## src/rtl/reset_pulse_meter_pkg.sv

```systemverilog
// Shared definitions for the reset pulse generator/meter pair.
//   meter_state_e : states of the pulse measurement FSM
//   ns_to_cycles  : converts a duration in ns to clock cycles, rounding up
package reset_pulse_pkg;

    typedef enum logic [1:0] {
        WAIT_LOW = 2'd0,
        IDLE     = 2'd1,
        MEASURE  = 2'd2
    } meter_state_e;

    // Rounds up so that a generated or checked pulse is never shorter than requested.
    function automatic longint unsigned ns_to_cycles(input longint unsigned clock_hz,
                                                     input longint unsigned ns);
        return (ns * clock_hz + 64'd999_999_999) / 64'd1_000_000_000;
    endfunction

endpackage

```

## src/rtl/reset_pulse_meter_if.sv

```systemverilog
// Signal bundle between a pulse source/observer and reset_pulse_meter.
//   pulse_in    : asynchronous active-high pulse to measure
//   clear_flags : synchronous clear of reset_seen
//   width_out   : width of the last completed pulse (cycles, saturating)
//   width_valid : one-cycle strobe marking a completed pulse
//   too_short   : last pulse below the qualification width
//   saturated   : last pulse reached the counter maximum
//   reset_seen  : sticky, set by any qualified pulse
//   pulse_count : number of qualified pulses, modulo 256
// COUNT_W must match the COUNT_W of the attached meter.
interface reset_pulse_meter_if #(
    parameter int COUNT_W = 8
);
    logic               pulse_in;
    logic               clear_flags;
    logic [COUNT_W-1:0] width_out;
    logic               width_valid;
    logic               too_short;
    logic               saturated;
    logic               reset_seen;
    logic [7:0]         pulse_count;

    modport master (
        output pulse_in,
        output clear_flags,
        input  width_out,
        input  width_valid,
        input  too_short,
        input  saturated,
        input  reset_seen,
        input  pulse_count
    );

    modport slave (
        input  pulse_in,
        input  clear_flags,
        output width_out,
        output width_valid,
        output too_short,
        output saturated,
        output reset_seen,
        output pulse_count
    );
endinterface

```

## src/rtl/reset_pulse_meter_sync_2ff.sv

```systemverilog
// Two-flop synchronizer for a single asynchronous level.
//   clk   : destination clock
//   rst_n : asynchronous active-low reset, clears both flops
//   d     : asynchronous input
//   q     : synchronized output, two edges behind d
module sync_2ff (
    input  logic clk,
    input  logic rst_n,
    input  logic d,
    output logic q
);
    logic meta_r;
    logic sync_r;

    // Two-stage capture of the asynchronous input.
    always_ff @(posedge clk or negedge rst_n) begin
        if (!rst_n) begin
            meta_r <= 1'b0;
            sync_r <= 1'b0;
        end else begin
            meta_r <= d;
            sync_r <= meta_r;
        end
    end

    assign q = sync_r;
endmodule

```

## src/rtl/reset_pulse_meter.sv

```systemverilog
// Measures the high width of an asynchronous pulse in clock cycles and
// classifies each completed pulse as qualified, too short or saturated.
//   clk   : system clock
//   rst_n : asynchronous active-low reset
//   bus   : slave side of reset_pulse_meter_if (pulse_in, clear_flags in;
//           width_out, width_valid, too_short, saturated, reset_seen,
//           pulse_count out, all registered)
module reset_pulse_meter
    import reset_pulse_pkg::*;
#(
    parameter int CLOCK_HZ = 48000000,
    parameter int MIN_NS   = 255,
    parameter int COUNT_W  = 8
) (
    input  logic clk,
    input  logic rst_n,
    reset_pulse_meter_if.slave bus
);
    localparam longint unsigned MIN_CYCLES_L = ns_to_cycles(64'(CLOCK_HZ), 64'(MIN_NS));
    localparam longint unsigned CNT_MAX_L    = (64'd1 << COUNT_W) - 64'd1;

    if ((MIN_CYCLES_L == 64'd0) || (MIN_CYCLES_L > CNT_MAX_L)) begin : g_min_cycles_bad
        $error("reset_pulse_meter: MIN_CYCLES must be in 1..2**COUNT_W-1");
    end

    localparam logic [COUNT_W-1:0] MIN_CYCLES = COUNT_W'(MIN_CYCLES_L);
    localparam logic [COUNT_W-1:0] CNT_MAX    = {COUNT_W{1'b1}};
    localparam logic [COUNT_W-1:0] CNT_ONE    = COUNT_W'(1'b1);

    logic               sync_q_s;
    logic [1:0]         settle_r;
    logic               ready_s;
    meter_state_e       state_r, state_s;
    logic [COUNT_W-1:0] cnt_r, cnt_s;
    logic [COUNT_W-1:0] width_r, width_s;
    logic               valid_r, valid_s;
    logic               short_r, short_s;
    logic               sat_r, sat_s;
    logic               seen_r, seen_s;
    logic [7:0]         count_r, count_s;
    logic               qual_s;

    sync_2ff u_sync (
        .clk   (clk),
        .rst_n (rst_n),
        .d     (bus.pulse_in),
        .q     (sync_q_s)
    );

    // Tracks when sync_q reflects a real sample rather than the flops' reset zeros;
    // without it a pulse already high at reset release would look like a fresh edge.
    always_ff @(posedge clk or negedge rst_n) begin
        if (!rst_n) begin
            settle_r <= 2'b00;
        end else begin
            settle_r <= {settle_r[0], 1'b1};
        end
    end

    assign ready_s = settle_r[1];

    // Next-state, counter and result logic of the measurement FSM.
    always_comb begin
        state_s = state_r;
        cnt_s   = cnt_r;
        width_s = width_r;
        valid_s = 1'b0;
        short_s = short_r;
        sat_s   = sat_r;
        qual_s  = 1'b0;
        case (state_r)
            WAIT_LOW: begin
                if (ready_s && !sync_q_s) begin
                    state_s = IDLE;
                end else begin
                    state_s = WAIT_LOW;
                end
            end
            IDLE: begin
                if (sync_q_s) begin
                    state_s = MEASURE;
                    cnt_s   = CNT_ONE;
                end else begin
                    state_s = IDLE;
                end
            end
            MEASURE: begin
                if (sync_q_s) begin
                    // Hold at the maximum so long pulses read as saturated, not wrapped.
                    if (cnt_r == CNT_MAX) begin
                        cnt_s = cnt_r;
                    end else begin
                        cnt_s = cnt_r + CNT_ONE;
                    end
                end else begin
                    width_s = cnt_r;
                    valid_s = 1'b1;
                    short_s = (cnt_r < MIN_CYCLES);
                    sat_s   = (cnt_r == CNT_MAX);
                    qual_s  = !(cnt_r < MIN_CYCLES);
                    state_s = IDLE;
                end
            end
            default: begin
                state_s = WAIT_LOW;
            end
        endcase

        // A qualified strobe beats a coincident clear so no pulse goes unnoticed.
        if (qual_s) begin
            seen_s = 1'b1;
        end else if (bus.clear_flags) begin
            seen_s = 1'b0;
        end else begin
            seen_s = seen_r;
        end

        if (qual_s) begin
            count_s = count_r + 8'd1;
        end else begin
            count_s = count_r;
        end
    end

    // State and result registers.
    always_ff @(posedge clk or negedge rst_n) begin
        if (!rst_n) begin
            state_r <= WAIT_LOW;
            cnt_r   <= {COUNT_W{1'b0}};
            width_r <= {COUNT_W{1'b0}};
            valid_r <= 1'b0;
            short_r <= 1'b0;
            sat_r   <= 1'b0;
            seen_r  <= 1'b0;
            count_r <= 8'd0;
        end else begin
            state_r <= state_s;
            cnt_r   <= cnt_s;
            width_r <= width_s;
            valid_r <= valid_s;
            short_r <= short_s;
            sat_r   <= sat_s;
            seen_r  <= seen_s;
            count_r <= count_s;
        end
    end

    assign bus.width_out   = width_r;
    assign bus.width_valid = valid_r;
    assign bus.too_short   = short_r;
    assign bus.saturated   = sat_r;
    assign bus.reset_seen  = seen_r;
    assign bus.pulse_count = count_r;
endmodule

```

## src/flat_wrapper.sv

```systemverilog
// flat-port wrapper written by rule: the top's interface ports become plain ports
module reset_pulse_meter_flat import reset_pulse_pkg::*;
#(
    parameter int CLOCK_HZ = 48000000,
    parameter int MIN_NS   = 255,
    parameter int COUNT_W  = 8
)
  (clk, rst_n, bus_pulse_in, bus_clear_flags, bus_width_out, bus_width_valid, bus_too_short, bus_saturated, bus_reset_seen, bus_pulse_count);
  reset_pulse_meter_if #(.COUNT_W(COUNT_W)) bus_i ();
  input  logic clk;
  input  logic rst_n;
  input wire logic [$bits(bus_i.pulse_in)-1:0] bus_pulse_in;
  input wire logic [$bits(bus_i.clear_flags)-1:0] bus_clear_flags;
  output wire logic [$bits(bus_i.width_out)-1:0] bus_width_out;
  output wire logic [$bits(bus_i.width_valid)-1:0] bus_width_valid;
  output wire logic [$bits(bus_i.too_short)-1:0] bus_too_short;
  output wire logic [$bits(bus_i.saturated)-1:0] bus_saturated;
  output wire logic [$bits(bus_i.reset_seen)-1:0] bus_reset_seen;
  output wire logic [$bits(bus_i.pulse_count)-1:0] bus_pulse_count;
  assign bus_i.pulse_in = bus_pulse_in;
  assign bus_i.clear_flags = bus_clear_flags;
  assign bus_width_out = bus_i.width_out;
  assign bus_width_valid = bus_i.width_valid;
  assign bus_too_short = bus_i.too_short;
  assign bus_saturated = bus_i.saturated;
  assign bus_reset_seen = bus_i.reset_seen;
  assign bus_pulse_count = bus_i.pulse_count;
  reset_pulse_meter #(.CLOCK_HZ(CLOCK_HZ), .MIN_NS(MIN_NS), .COUNT_W(COUNT_W)) u_core (.clk(clk), .rst_n(rst_n), .bus(bus_i));
endmodule
```

## config.mk

```make
export PLATFORM = ihp-sg13g2
export DESIGN_NAME = reset_pulse_meter_flat
export DESIGN_NICKNAME = d
export VERILOG_FILES = /design/src/rtl/reset_pulse_meter_pkg.sv /design/src/rtl/reset_pulse_meter_if.sv /design/src/rtl/reset_pulse_meter_sync_2ff.sv /design/src/rtl/reset_pulse_meter.sv /design/src/flat_wrapper.sv
export SDC_FILE = /design/constraint.sdc
export NUM_CORES = 1
export LEC_CHECK = 0
export ABC_AREA = 1
export BUFFER_PORTS_ARGS = -buffer_cell sg13g2_buf_2
export CAP_MARGIN = 20
export CORE_UTILIZATION = 25
export DETAILED_ROUTE_END_ITERATION = 16
export PLACE_DENSITY_LB_ADDON = 0.25
export SLEW_MARGIN = 10
export SYNTH_ARGS = -nofsm -noshare
export SYNTH_HDL_FRONTEND = slang
export SYNTH_SLANG_ARGS = --single-unit
```

## constraint.sdc

```tcl
create_clock -name clk -period 1.1 [get_ports clk]
set_input_delay 0.165 -clock clk [delete_from_list [all_inputs] [get_ports clk]]
set_output_delay 0.165 -clock clk [all_outputs]
set_load 0.05 [all_outputs]
```

==> results of run 1 <==
-- report_power, final --
group          internal [µW]  switching, µW
combinational            150            322
clock                    315            291
sequential              1860           49.4
-- kinds of logic (layout without fill, tap and decap cells) --
kind of cell,count (synthesis),after routing,share of synthesized area [%]
flip-flops,34,34,62.3
other,1,1,0.272
AND/OR/NAND/NOR,75,75,23.1
buffers and inverters,14,74,3.33
AO/OA/AOI/OAI,12,12,4.28
XOR/XNOR,6,6,3.26
multiplexers,5,5,3.46
-- flip-flops by register name (all words and copies together), names as in the netlist --
register / cells
u_core.bus.width_valid: 1
u_core.settle_r: 2
u_core.u_sync.meta_r: 1
u_core.bus.too_short: 1
u_core.bus.pulse_count: 8
u_core.state_r: 2
u_core.bus.saturated: 1
u_core.u_sync.q: 1
u_core.cnt_r: 8
u_core.bus.width_out: 8
u_core.bus.reset_seen: 1
-- area by class of cell --
class / count / area [µm²] / area share [%]
tie cells: 1 / 7.26 / 0.224
inverters: 13 / 85.3 / 2.63
clock inverters: 6 / 32.7 / 1.01
multi-input cells: 98 / 925 / 28.5
flip-flops and latches: 34 / 1670 / 51.5
clock buffers: 9 / 131 / 4.03
repair buffers: 46 / 394 / 12.1
-- layer usage --
| layer | up-vias | part of all wire, % |
|---|---|---|
| Metal1 | 613 | - |
| Metal2 | 490 | 47 |
| Metal3 | 4 | 53 |
| Metal4 | 0 | 0.41 |
| Metal5 | - | 0 |
-- cells in the final DEF, fill, tap and decap left out, types with 4 or more instances in the layout --
| cell type | n |
|---|---|
| nor2b_1 | 5 |
| o21ai_1 | 5 |
| nand2_1 | 30 |
| nand3_1 | 7 |
| nor2_2 | 5 |
| nand2_2 | 4 |
| nor2_1 | 15 |
| a21oi_1 | 6 |
| dfrbpq_1 | 32 |
| inv_1 | 15 |
| buf_4 | 10 |
| buf_1 | 16 |
| mux2_1 | 4 |
| nor3_1 | 5 |
| buf_2 | 29 |
-- path summary, 6_finish.rpt --
kind                            depth (start not counted)                                  end                    startpoint  slack (ps)
worst max-delay path                                    8          u_core.cnt_r[1]$_DFFE_PN0P_   u_core.cnt_r[1]$_DFFE_PN0P_         110
worst min-delay path                                    1       u_core.u_sync.meta_r$_DFF_PN0_                  bus_pulse_in          30
worst max register to register                          8          u_core.cnt_r[1]$_DFFE_PN0P_   u_core.cnt_r[1]$_DFFE_PN0P_         110
worst min register to register                          0         u_core.settle_r[1]$_DFF_PN0_  u_core.settle_r[0]$_DFF_PN0_         200
max in group asynchronous                               3  u_core.bus.width_out[3]$_DFFE_PN0P_                         rst_n         610
min in group asynchronous                               1        u_core.state_r[0]$_DFFE_PN0P_                         rst_n         180
-- per-stage QoR --
stage	hold WS, ps	total power [µW]	area (µm²)
6_report	32.3	2990	3240
5_1_grt	2.22	3140	3240
4_1_cts	18.3	3020	3180
3_5_place_dp	186	2400	3020
3_3_place_gp	184	2410	3020
2_1_floorplan	184	2240	2670
-- cell usage after synthesis --
| cell type | number |
|---|---|
| a21oi_1 | 6 |
| a21oi_2 | 1 |
| and2_1 | 1 |
| buf_1 | 1 |
| dfrbpq_1 | 34 |
| inv_1 | 9 |
| inv_2 | 3 |
| inv_4 | 1 |
| mux2_1 | 4 |
| mux2_2 | 1 |
| nand2_1 | 30 |
| nand2_2 | 4 |
| nand3_1 | 7 |
| nand4_1 | 1 |
| nor2_1 | 17 |
| nor2_2 | 3 |
| nor2b_1 | 5 |
| nor3_1 | 6 |
| nor3_2 | 1 |
| o21ai_1 | 5 |
| tiehi | 1 |
| xnor2_1 | 3 |
| xor2_1 | 3 |
-- what timing repair did --
| item | 4_1_cts | 5_1_grt |
|---|---|---|
| setup buffers | 0 | 5 |
| gates resized for setup | 0 | 7 |
| setup endpoints to repair | 0 | 16 |
==> qor.csv, run 1 <==
metric,value,unit
register area share after synthesis,62.3,%
number of diodes,0,
RSZ-0062 raised after global routing,true,
Synth top area share,62.3,%
Syn Nets,151,
Filler Cell Count,687,
Post-Route WL,4360,µm
Synth area leader,dfrbpq_1,
GPL Wtd Cong,0.533,
gr busiest metal,Metal3,
I/O pins,24,
DP Worst Slack,55.0,ps
CP Cell Sequence,nand2_2 -> nor3_2 -> nand4_1 -> buf_2 -> nand2_2 -> nand2_2 -> nand2_1 -> nand2_1,
type of the most critical hold path,input port to register,
CTS tree,done,
fin. max-slew vios,0,
Max IR drop VDD,10.5,mV
standard-cell row count,26,
Max-Cap Viols,0,
initial antenna violation count,0,
via count,1107,
share of cells above drive strength 1,28.0,%
Post-CTS Hold Fix Bufs,0,
Final Hold Viols,0,
area delta synth->final,21.4,%
Cell variety after synth,23,
Avg Inst Size Synth,18.2,µm²
CP arrival,1100,ps
Finished Layout Cells,207,
Metal4 Wirelength,18,µm
DR iter-0 viols,37,
"Clk Latency, worst-skew pair",220,ps
Metal3 Usage GRT,6.90,%
Metal4 usage,0,%
first-pass GRT wire length,7050,µm
GRT overflow,0,
fmax,1010,MHz
count of buffer and inverter cells on the critical path,1,
CP Max Fanout,8,
WL per Instance,21.1,µm
clk_skew,3.46,ps
wl on Metal2,2030,µm
Initial Utilization,26.5,%
startpoint class of the critical path,register,
PwrDens,922,nW/µm²
Ys Warns,1,
post-layout min period,995,ps
Die X,138,µm
Tot GR Track Use,3.44,%
vias in the first global route,1178,
post-synthesis cell area,2670,µm²
final setup fails,0,
Crit path max-delay family,simple AND/OR/NAND/NOR gates,
post-DP HPWL,3280,µm
final worst path period share,90.4,%
die footprint,19200,µm²
Core ar.,10100,µm²
Critical Path RT,1210,ps
H-tree depth,3,
PortBufs,23,
Slew headroom,91.9,%
final setup margin,105,ps
CTS Buf Count,9,
synth top area cells,"dfrbpq_1 62%, nand2_1 8.1%, nor2_1 4.6%",
ANT nets after route,0,
routed wl Metal3,2310,µm
largest net degree at the start of global routing,9,
pins over their fanout limit,0,
Die H,138,µm
drt drc,0,
DRT Pass-1 Iters,4,
vias per cell,5.35,
CP Capture Type,register,
status,completed,
kind of critical path,register to register,
CP most frequent cell,nand2_2,
clk sinks,34,
Final Net Count,207,
Leak,0.436,µW
cells after synthesis,147,
slowest CP cell,dfrbpq_2,
"FF+latch count, synth",34,
Tapcell Cnt,0,
CTS clock-pin slew for the worst setup and hold paths,40,ps
CTS root buf,buf_4,
CTS max path bufs,2,
delay of the slowest critical-path stage,210,ps
worst-margin pin slew,204,ps
Sum Neg Setup Slack,0,ps
Final Util,32.1,%
Cells after DPL,187,
Metal2 Use GR,6.79,%
Note: power is estimated with default switching activity, not from simulation.
==> inputs of run 2 (changes only) <==
--- a/config.mk
+++ b/config.mk
@@ -9,6 +9,7 @@
 export BUFFER_PORTS_ARGS = -buffer_cell sg13g2_buf_2
 export CAP_MARGIN = 20
 export CORE_UTILIZATION = 25
+export CTS_BUF_LIST = sg13g2_buf_8
 export DETAILED_ROUTE_END_ITERATION = 16
 export PLACE_DENSITY_LB_ADDON = 0.25
 export SLEW_MARGIN = 10
==> constraint.sdc (replaced) <==
create_clock -name clk -period 0.85 [get_ports clk]
set_input_delay 0.17 -clock clk [delete_from_list [all_inputs] [get_ports clk]]
set_output_delay 0.17 -clock clk [all_outputs]
set_load 0.05 [all_outputs]
==> qor.csv, run 2 (same netlist as run 1, synthesis figures left out) <==
metric,value,unit,change
initial antenna violation count,0,,unchanged
pins over their fanout limit,0,,unchanged
routed wl Metal3,2370,µm,+2.2%
Worst R2R End,u_core.cnt_r[3]$_DFFE_PN0P_,,
WL per Instance,19.8,µm,-6.2%
area delta synth->final,41.7,%,
CTS root buf,buf_8,,
fmax,1030,MHz,+2.4%
startpoint class of the critical path,register,,
first-pass GRT wire length,8010,µm,+14%
reg-to-reg setup timing slack,-120,ps,-230 ps
DRT Pass-1 Iters,4,,unchanged
R2R depth,8,,unchanged
Leak,0.418,µW,-4.2%
via count,1192,,+7.7%
"Clk Latency, worst-skew pair",170,ps,-50 ps
CTS Buf Count,9,,unchanged
Final Hold Viols,0,,unchanged
drt drc,0,,unchanged
DR iter-0 viols,46,,+24%
RSZ-0062 raised after global routing,true,,
Metal4 Wirelength,6,µm,-67%
post-layout min period,971,ps,-23.3 ps
final worst path period share,114,%,+24 points
GRT overflow,0,,unchanged
wl on Metal2,2450,µm,+21%
H-tree depth,3,,unchanged
Max-Cap Viols,0,,unchanged
Critical Path RT,900,ps,-310 ps
type of the most critical hold path,input port to register,,
final hold slack,86.8,ps,+54.4 ps
Tapcell Cnt,0,,unchanged
count of buffer and inverter cells on the critical path,1,,unchanged
vias in the first global route,1357,,+15%
Slew headroom,94.1,%,+2.2 points
Tot GR Track Use,3.82,%,+0.38 points
CTS tree,done,,
worst-margin pin slew,149,ps,-55.1 ps
failing checks,setup timing,,
largest net degree at the start of global routing,9,,unchanged
Worst R2R Start,u_core.cnt_r[2]$_DFFE_PN0P_,,
I/O pins,24,,unchanged
PwrDens,1190,nW/µm²,+29%
CP Launch Point,u_core.cnt_r[2]$_DFFE_PN0P_,,
ANT nets after route,0,,unchanged
Post-CTS Hold Fix Bufs,0,,unchanged
vias per cell,4.89,,-8.6%
Final Net Count,243,,+17%
CP Max Fanout,8,,unchanged
CP Capture Type,register,,
share of cells above drive strength 1,32.8,%,+4.8 points
Max IR drop VDD,8.42,mV,-20%
power after layout,4490,µW,+50%
Core ar.,10100,µm²,unchanged
die footprint,19200,µm²,unchanged
Die H,138,µm,unchanged
number of diodes,0,,unchanged
PortBufs,23,,unchanged
clk sinks,34,,unchanged
Initial Utilization,26.5,%,unchanged
CP arrival,1020,ps,-80 ps
CTS clock-pin slew for the worst setup and hold paths,30,ps,about the same
slowest CP cell,dfrbpq_2,,
Post-Route WL,4830,µm,+11%
GPL Wtd Cong,0.498,,-6.6%
cell depth of the worst setup path,8,,unchanged
final setup fails,23,,+23
fin. max-slew vios,0,,unchanged
most frequent cells in the layout,"46 x buf_1, 28 x nand2_1, 27 x buf_2",,
Die X,138,µm,unchanged
CP Cell Sequence,nand2_2 -> nor3_2 -> nand4_1 -> buf_4 -> nand2_2 -> nand2_2 -> nand2_1 -> nand2_1,,
crit path to,u_core.cnt_r[3]$_DFFE_PN0P_,,
post-DP HPWL,3520,µm,+7.4%
status,"complete, but fails checks",,
standard-cell row count,26,,unchanged
Crit path max-delay family,simple AND/OR/NAND/NOR gates,,
kind of critical path,register to register,,
delay of the slowest critical-path stage,190,ps,-20 ps
clk_skew,3.59,ps,+0.131 ps
Filler Cell Count,646,,-6.0%
final setup margin,-121,ps,-227 ps
CP most frequent cell,nand2_2,,
"commonest non-fill, non-tap cell in the layout",buf_1,,
CTS max path bufs,2,,unchanged
[run 2: layout make-up]
| cell class | instances | area [µm²] | area share [%] |
|---|---|---|---|
| clock buffer | 9 | 212 | 5.61 |
| inverter | 13 | 92.5 | 2.44 |
| timing repair buffer | 82 | 786 | 20.7 |
| tie | 1 | 7.26 | 0.192 |
| clock inverter | 7 | 38.1 | 1.01 |
| sequential | 34 | 1680 | 44.4 |
| multi-input combinational | 98 | 971 | 25.6 |
[run 2: worst register-to-register path, stage by stage, from the launching register on]
cell	delay, ps
dfrbpq_2	190
nand2_2	60
nor3_2	110
nand4_1	130
buf_4	110
nand2_2	40
nand2_2	110
nand2_1	60
nand2_1	60
[run 2: worst min path at each step]
stage | from | to | slack [ps] | depth (start not counted)
after floorplan | u_core.settle_r[0]$_DFF_PN0_ | u_core.settle_r[1]$_DFF_PN0_ | 180 | 0
after global placement | u_core.settle_r[0]$_DFF_PN0_ | u_core.settle_r[1]$_DFF_PN0_ | 180 | 0
after CTS | bus_pulse_in | u_core.u_sync.meta_r$_DFF_PN0_ | 70 | 1
after detailed placement | u_core.settle_r[0]$_DFF_PN0_ | u_core.settle_r[1]$_DFF_PN0_ | 180 | 0
after global routing | bus_pulse_in | u_core.u_sync.meta_r$_DFF_PN0_ | 70 | 1
final | bus_pulse_in | u_core.u_sync.meta_r$_DFF_PN0_ | 90 | 1
[run 2: what timing repair did]
item,4_1_cts,5_1_grt
endpoints found under the setup margin,26,28
pin swaps,8,6
setup buffers,6,5
cloned,0,0
gates resized for setup,18,9
[run 2: power by group]
part / switching [µW] / internal (µW)
registers: 70.0 / 2430
logic: 449 / 278
clock network: 466 / 800
[run 2: routing by layer]
layer,part of all wire (%),global-route usage [%],up-vias
Metal4,0.12,0,0
Metal1,-,-,687
Metal3,49,6.82,2
Metal2,51,8.66,503
Metal5,0,0,-
[run 2: metrics by stage]
stage          setup slack, ps  instance area (µm²)  util, %  TNS [ps]  cells
2_1_floorplan             -173                 2700        -     -2620    147
3_3_place_gp              -173                 3290     32.5     -2950    218
3_5_place_dp              -190                 3290     32.5     -3160    218
4_1_cts                   -120                 3720     36.8     -1920    240
5_1_grt                   -214                 3790     37.5     -3510    244
6_report                  -121                 3790     37.5     -1690    244
==> inputs of run 3 (changes only) <==
--- a/config.mk
+++ b/config.mk
@@ -11,7 +11,6 @@
 export CORE_UTILIZATION = 25
 export CTS_BUF_LIST = sg13g2_buf_8
 export DETAILED_ROUTE_END_ITERATION = 16
-export PLACE_DENSITY_LB_ADDON = 0.25
 export SLEW_MARGIN = 10
 export SYNTH_ARGS = -nofsm -noshare
 export SYNTH_HDL_FRONTEND = slang
==> qor.csv, run 3 (same netlist as run 1, synthesis figures left out) <==
metric,value,unit,change
Max IR drop VDD,6.92,mV,-18%
Initial Utilization,26.5,%,unchanged
final hold slack,87.3,ps,+0.530 ps
GRT overflow,0,,unchanged
PwrDens,1180,nW/µm²,about the same
DR top layer,Metal4,,
slowest CP cell,dfrbpq_2,,
Register Area,1680,µm²,+0.11%
Final Hold Viols,0,,unchanged
Tapcell Cnt,0,,unchanged
largest net degree at the start of global routing,9,,unchanged
Die X,138,µm,unchanged
Hold Crit Depth,1,,unchanged
pins over their fanout limit,0,,unchanged
standard-cell row count,26,,unchanged
Filler Cell Count,651,,+0.77%
clk sinks,34,,unchanged
WL per Instance,20.3,µm,+2.8%
vias per cell,5.20,,+6.5%
DR iter-0 viols,70,,+52%
Cells after DPL,210,,-3.7%
fmax,961,MHz,-6.6%
reg-to-reg setup timing slack,-190,ps,-70 ps
failing checks,setup timing,,
CP arrival,1090,ps,+70 ps
initial antenna violation count,0,,unchanged
vias in the first global route,1301,,-4.1%
ANT nets after route,0,,unchanged
Multi-input gate area,1010,µm²,+4.5%
first-pass GRT wire length,7650,µm,-4.5%
Max-Cap Viols,0,,unchanged
Final Net Count,243,,unchanged
final setup margin,-191,ps,-69.2 ps
Crit path max-delay family,simple AND/OR/NAND/NOR gates,,
Slew headroom,93.1,%,-0.99 points
RSZ-0062 raised after global routing,true,,
CP Cell Sequence,nand2_2 -> nor3_2 -> nand4_1 -> buf_4 -> nand2_2 -> nand2_2 -> buf_4 -> nand2_1 -> nand2_1,,
"commonest non-fill, non-tap cell in the layout",buf_1,,
fin. max-slew vios,0,,unchanged
count of buffer and inverter cells on the critical path,2,,+1
CP Capture Type,register,,
R2R depth,9,,+1
final worst path period share,122,%,+8.1 points
via count,1269,,+6.5%
post-DP HPWL,3490,µm,-0.77%
kind of critical path,register to register,,
drt drc,0,,unchanged
Worst R2R End,u_core.cnt_r[7]$_DFFE_PN0P_,,
Post-Route WL,4960,µm,+2.8%
Core ar.,10100,µm²,unchanged
Tot GR Track Use,3.64,%,-0.18 points
Critical Path RT,900,ps,about the same
endpoint with the worst hold slack,u_core.u_sync.meta_r$_DFF_PN0_,,
most frequent cells in the layout,"41 x buf_1, 30 x buf_2, 25 x dfrbpq_1",,
HP Start,bus_pulse_in,,
Leak,0.413,µW,-1.0%
"Clk Latency, worst-skew pair",170,ps,about the same
status,"complete, but fails checks",,
CP Max Fanout,4,,-4
CTS root buf,buf_8,,
CTS max path bufs,2,,unchanged
CTS clock-pin slew for the worst setup and hold paths,30,ps,about the same
delay of the slowest critical-path stage,210,ps,+20 ps
area delta synth->final,44.4,%,
DP Worst Slack,-157,ps,+32.6 ps
worst-margin pin slew,174,ps,+24.7 ps
clk_skew,3.80,ps,+0.213 ps
routed wl Metal3,2050,µm,-13%
CP most frequent cell,nand2_2,,
DRT Pass-1 Iters,4,,unchanged
H-tree depth,3,,unchanged
number of diodes,0,,unchanged
share of cells above drive strength 1,39.8,%,+7.0 points
post-layout min period,1040,ps,+69.2 ps
Post-CTS Hold Fix Bufs,0,,unchanged
Die H,138,µm,unchanged
Finished Layout Cells,244,,unchanged
I/O pins,24,,unchanged
Metal4 Wirelength,101,µm,+1600%
type of the most critical hold path,input port to register,,
Worst R2R Start,u_core.cnt_r[0]$_DFFE_PN0P_,,
CTS tree,done,,
startpoint class of the critical path,register,,
final setup fails,22,,-4.3%
die footprint,19200,µm²,unchanged
PortBufs,23,,unchanged
GPL Wtd Cong,0.466,,-6.4%
CTS Buf Count,9,,unchanged
wl on Metal2,2800,µm,+14%
## run 3: changes by cell type in the layout (fill, tap and decap cells not counted), moves of 2 or more
cell,previous run,this run
nand2_1,28,21
nand2_2,6,13
buf_1,46,41
buf_2,27,30
nor2b_1,5,2
nor2b_2,0,3
a21oi_1,3,1
a21oi_2,4,6
buf_8,14,16
## run 3: worst reg2reg max path: stages, from the launching register on
cell	delay, ps
dfrbpq_2	210
nand2_2	60
nor3_2	130
nand4_1	130
buf_4	110
nand2_2	40
nand2_2	60
buf_4	100
nand2_1	40
nand2_1	40
## run 3: layer usage
metal   global-route usage, %  up-vias
Metal1                      -      687
Metal5                      0        -
Metal3                   5.88       20
Metal4                      0        0
Metal2                   9.07      562
## run 3: timing repair
item,4_1_cts,5_1_grt
resized for setup,7,29
gates cloned,0,0
endpoints found under the setup margin,21,28
pin swaps,6,11
setup buffers,8,11
## run 3: worst max-delay path by stage
| stage | startpoint | to | slack (ps) | depth (start not counted) |
|---|---|---|---|---|
| 4_1_cts | u_core.cnt_r[2]$_DFFE_PN0P_ | u_core.cnt_r[2]$_DFFE_PN0P_ | -140 | 8 |
| 2_1_floorplan | u_core.cnt_r[2]$_DFFE_PN0P_ | u_core.cnt_r[5]$_DFFE_PN0P_ | -170 | 7 |
| 6_report | u_core.cnt_r[0]$_DFFE_PN0P_ | u_core.cnt_r[7]$_DFFE_PN0P_ | -190 | 9 |
| 3_3_place_gp | u_core.cnt_r[2]$_DFFE_PN0P_ | u_core.bus.pulse_count[7]$_DFFE_PN0P_ | -140 | 7 |
| 5_1_grt | u_core.cnt_r[0]$_DFFE_PN0P_ | u_core.cnt_r[7]$_DFFE_PN0P_ | -250 | 9 |
| 3_5_place_dp | u_core.cnt_r[4]$_DFFE_PN0P_ | u_core.cnt_r[2]$_DFFE_PN0P_ | -160 | 8 |
## run 3: report_power, final
part / total [µW] / switching, µW / internal, µW
combinational: 814 / 481 / 333
clock: 1250 / 450 / 800
sequential: 2510 / 81.3 / 2430
## run 3: stage by stage
| stage | TNS, ps | cell area, µm² | total power [µW] | util, % |
|---|---|---|---|---|
| 6_report | -2350 | 3860 | 4570 | 38.2 |
| 3_3_place_gp | -1840 | 3260 | 3170 | 32.3 |
| 5_1_grt | -3700 | 3860 | 4760 | 38.2 |
| 2_1_floorplan | -2620 | 2700 | 2910 | - |
| 3_5_place_dp | -2340 | 3260 | 3180 | 32.3 |
| 4_1_cts | -2000 | 3620 | 4480 | 35.8 |
## run 3: final cells by class
cell class	count	area share (%)
timing repair buffer	82	21.3
inverter	13	2.12
clock buffer	9	5.50
multi-input combinational	98	26.3
tie	1	0.188
clock inverter	7	0.987
sequential	34	43.6
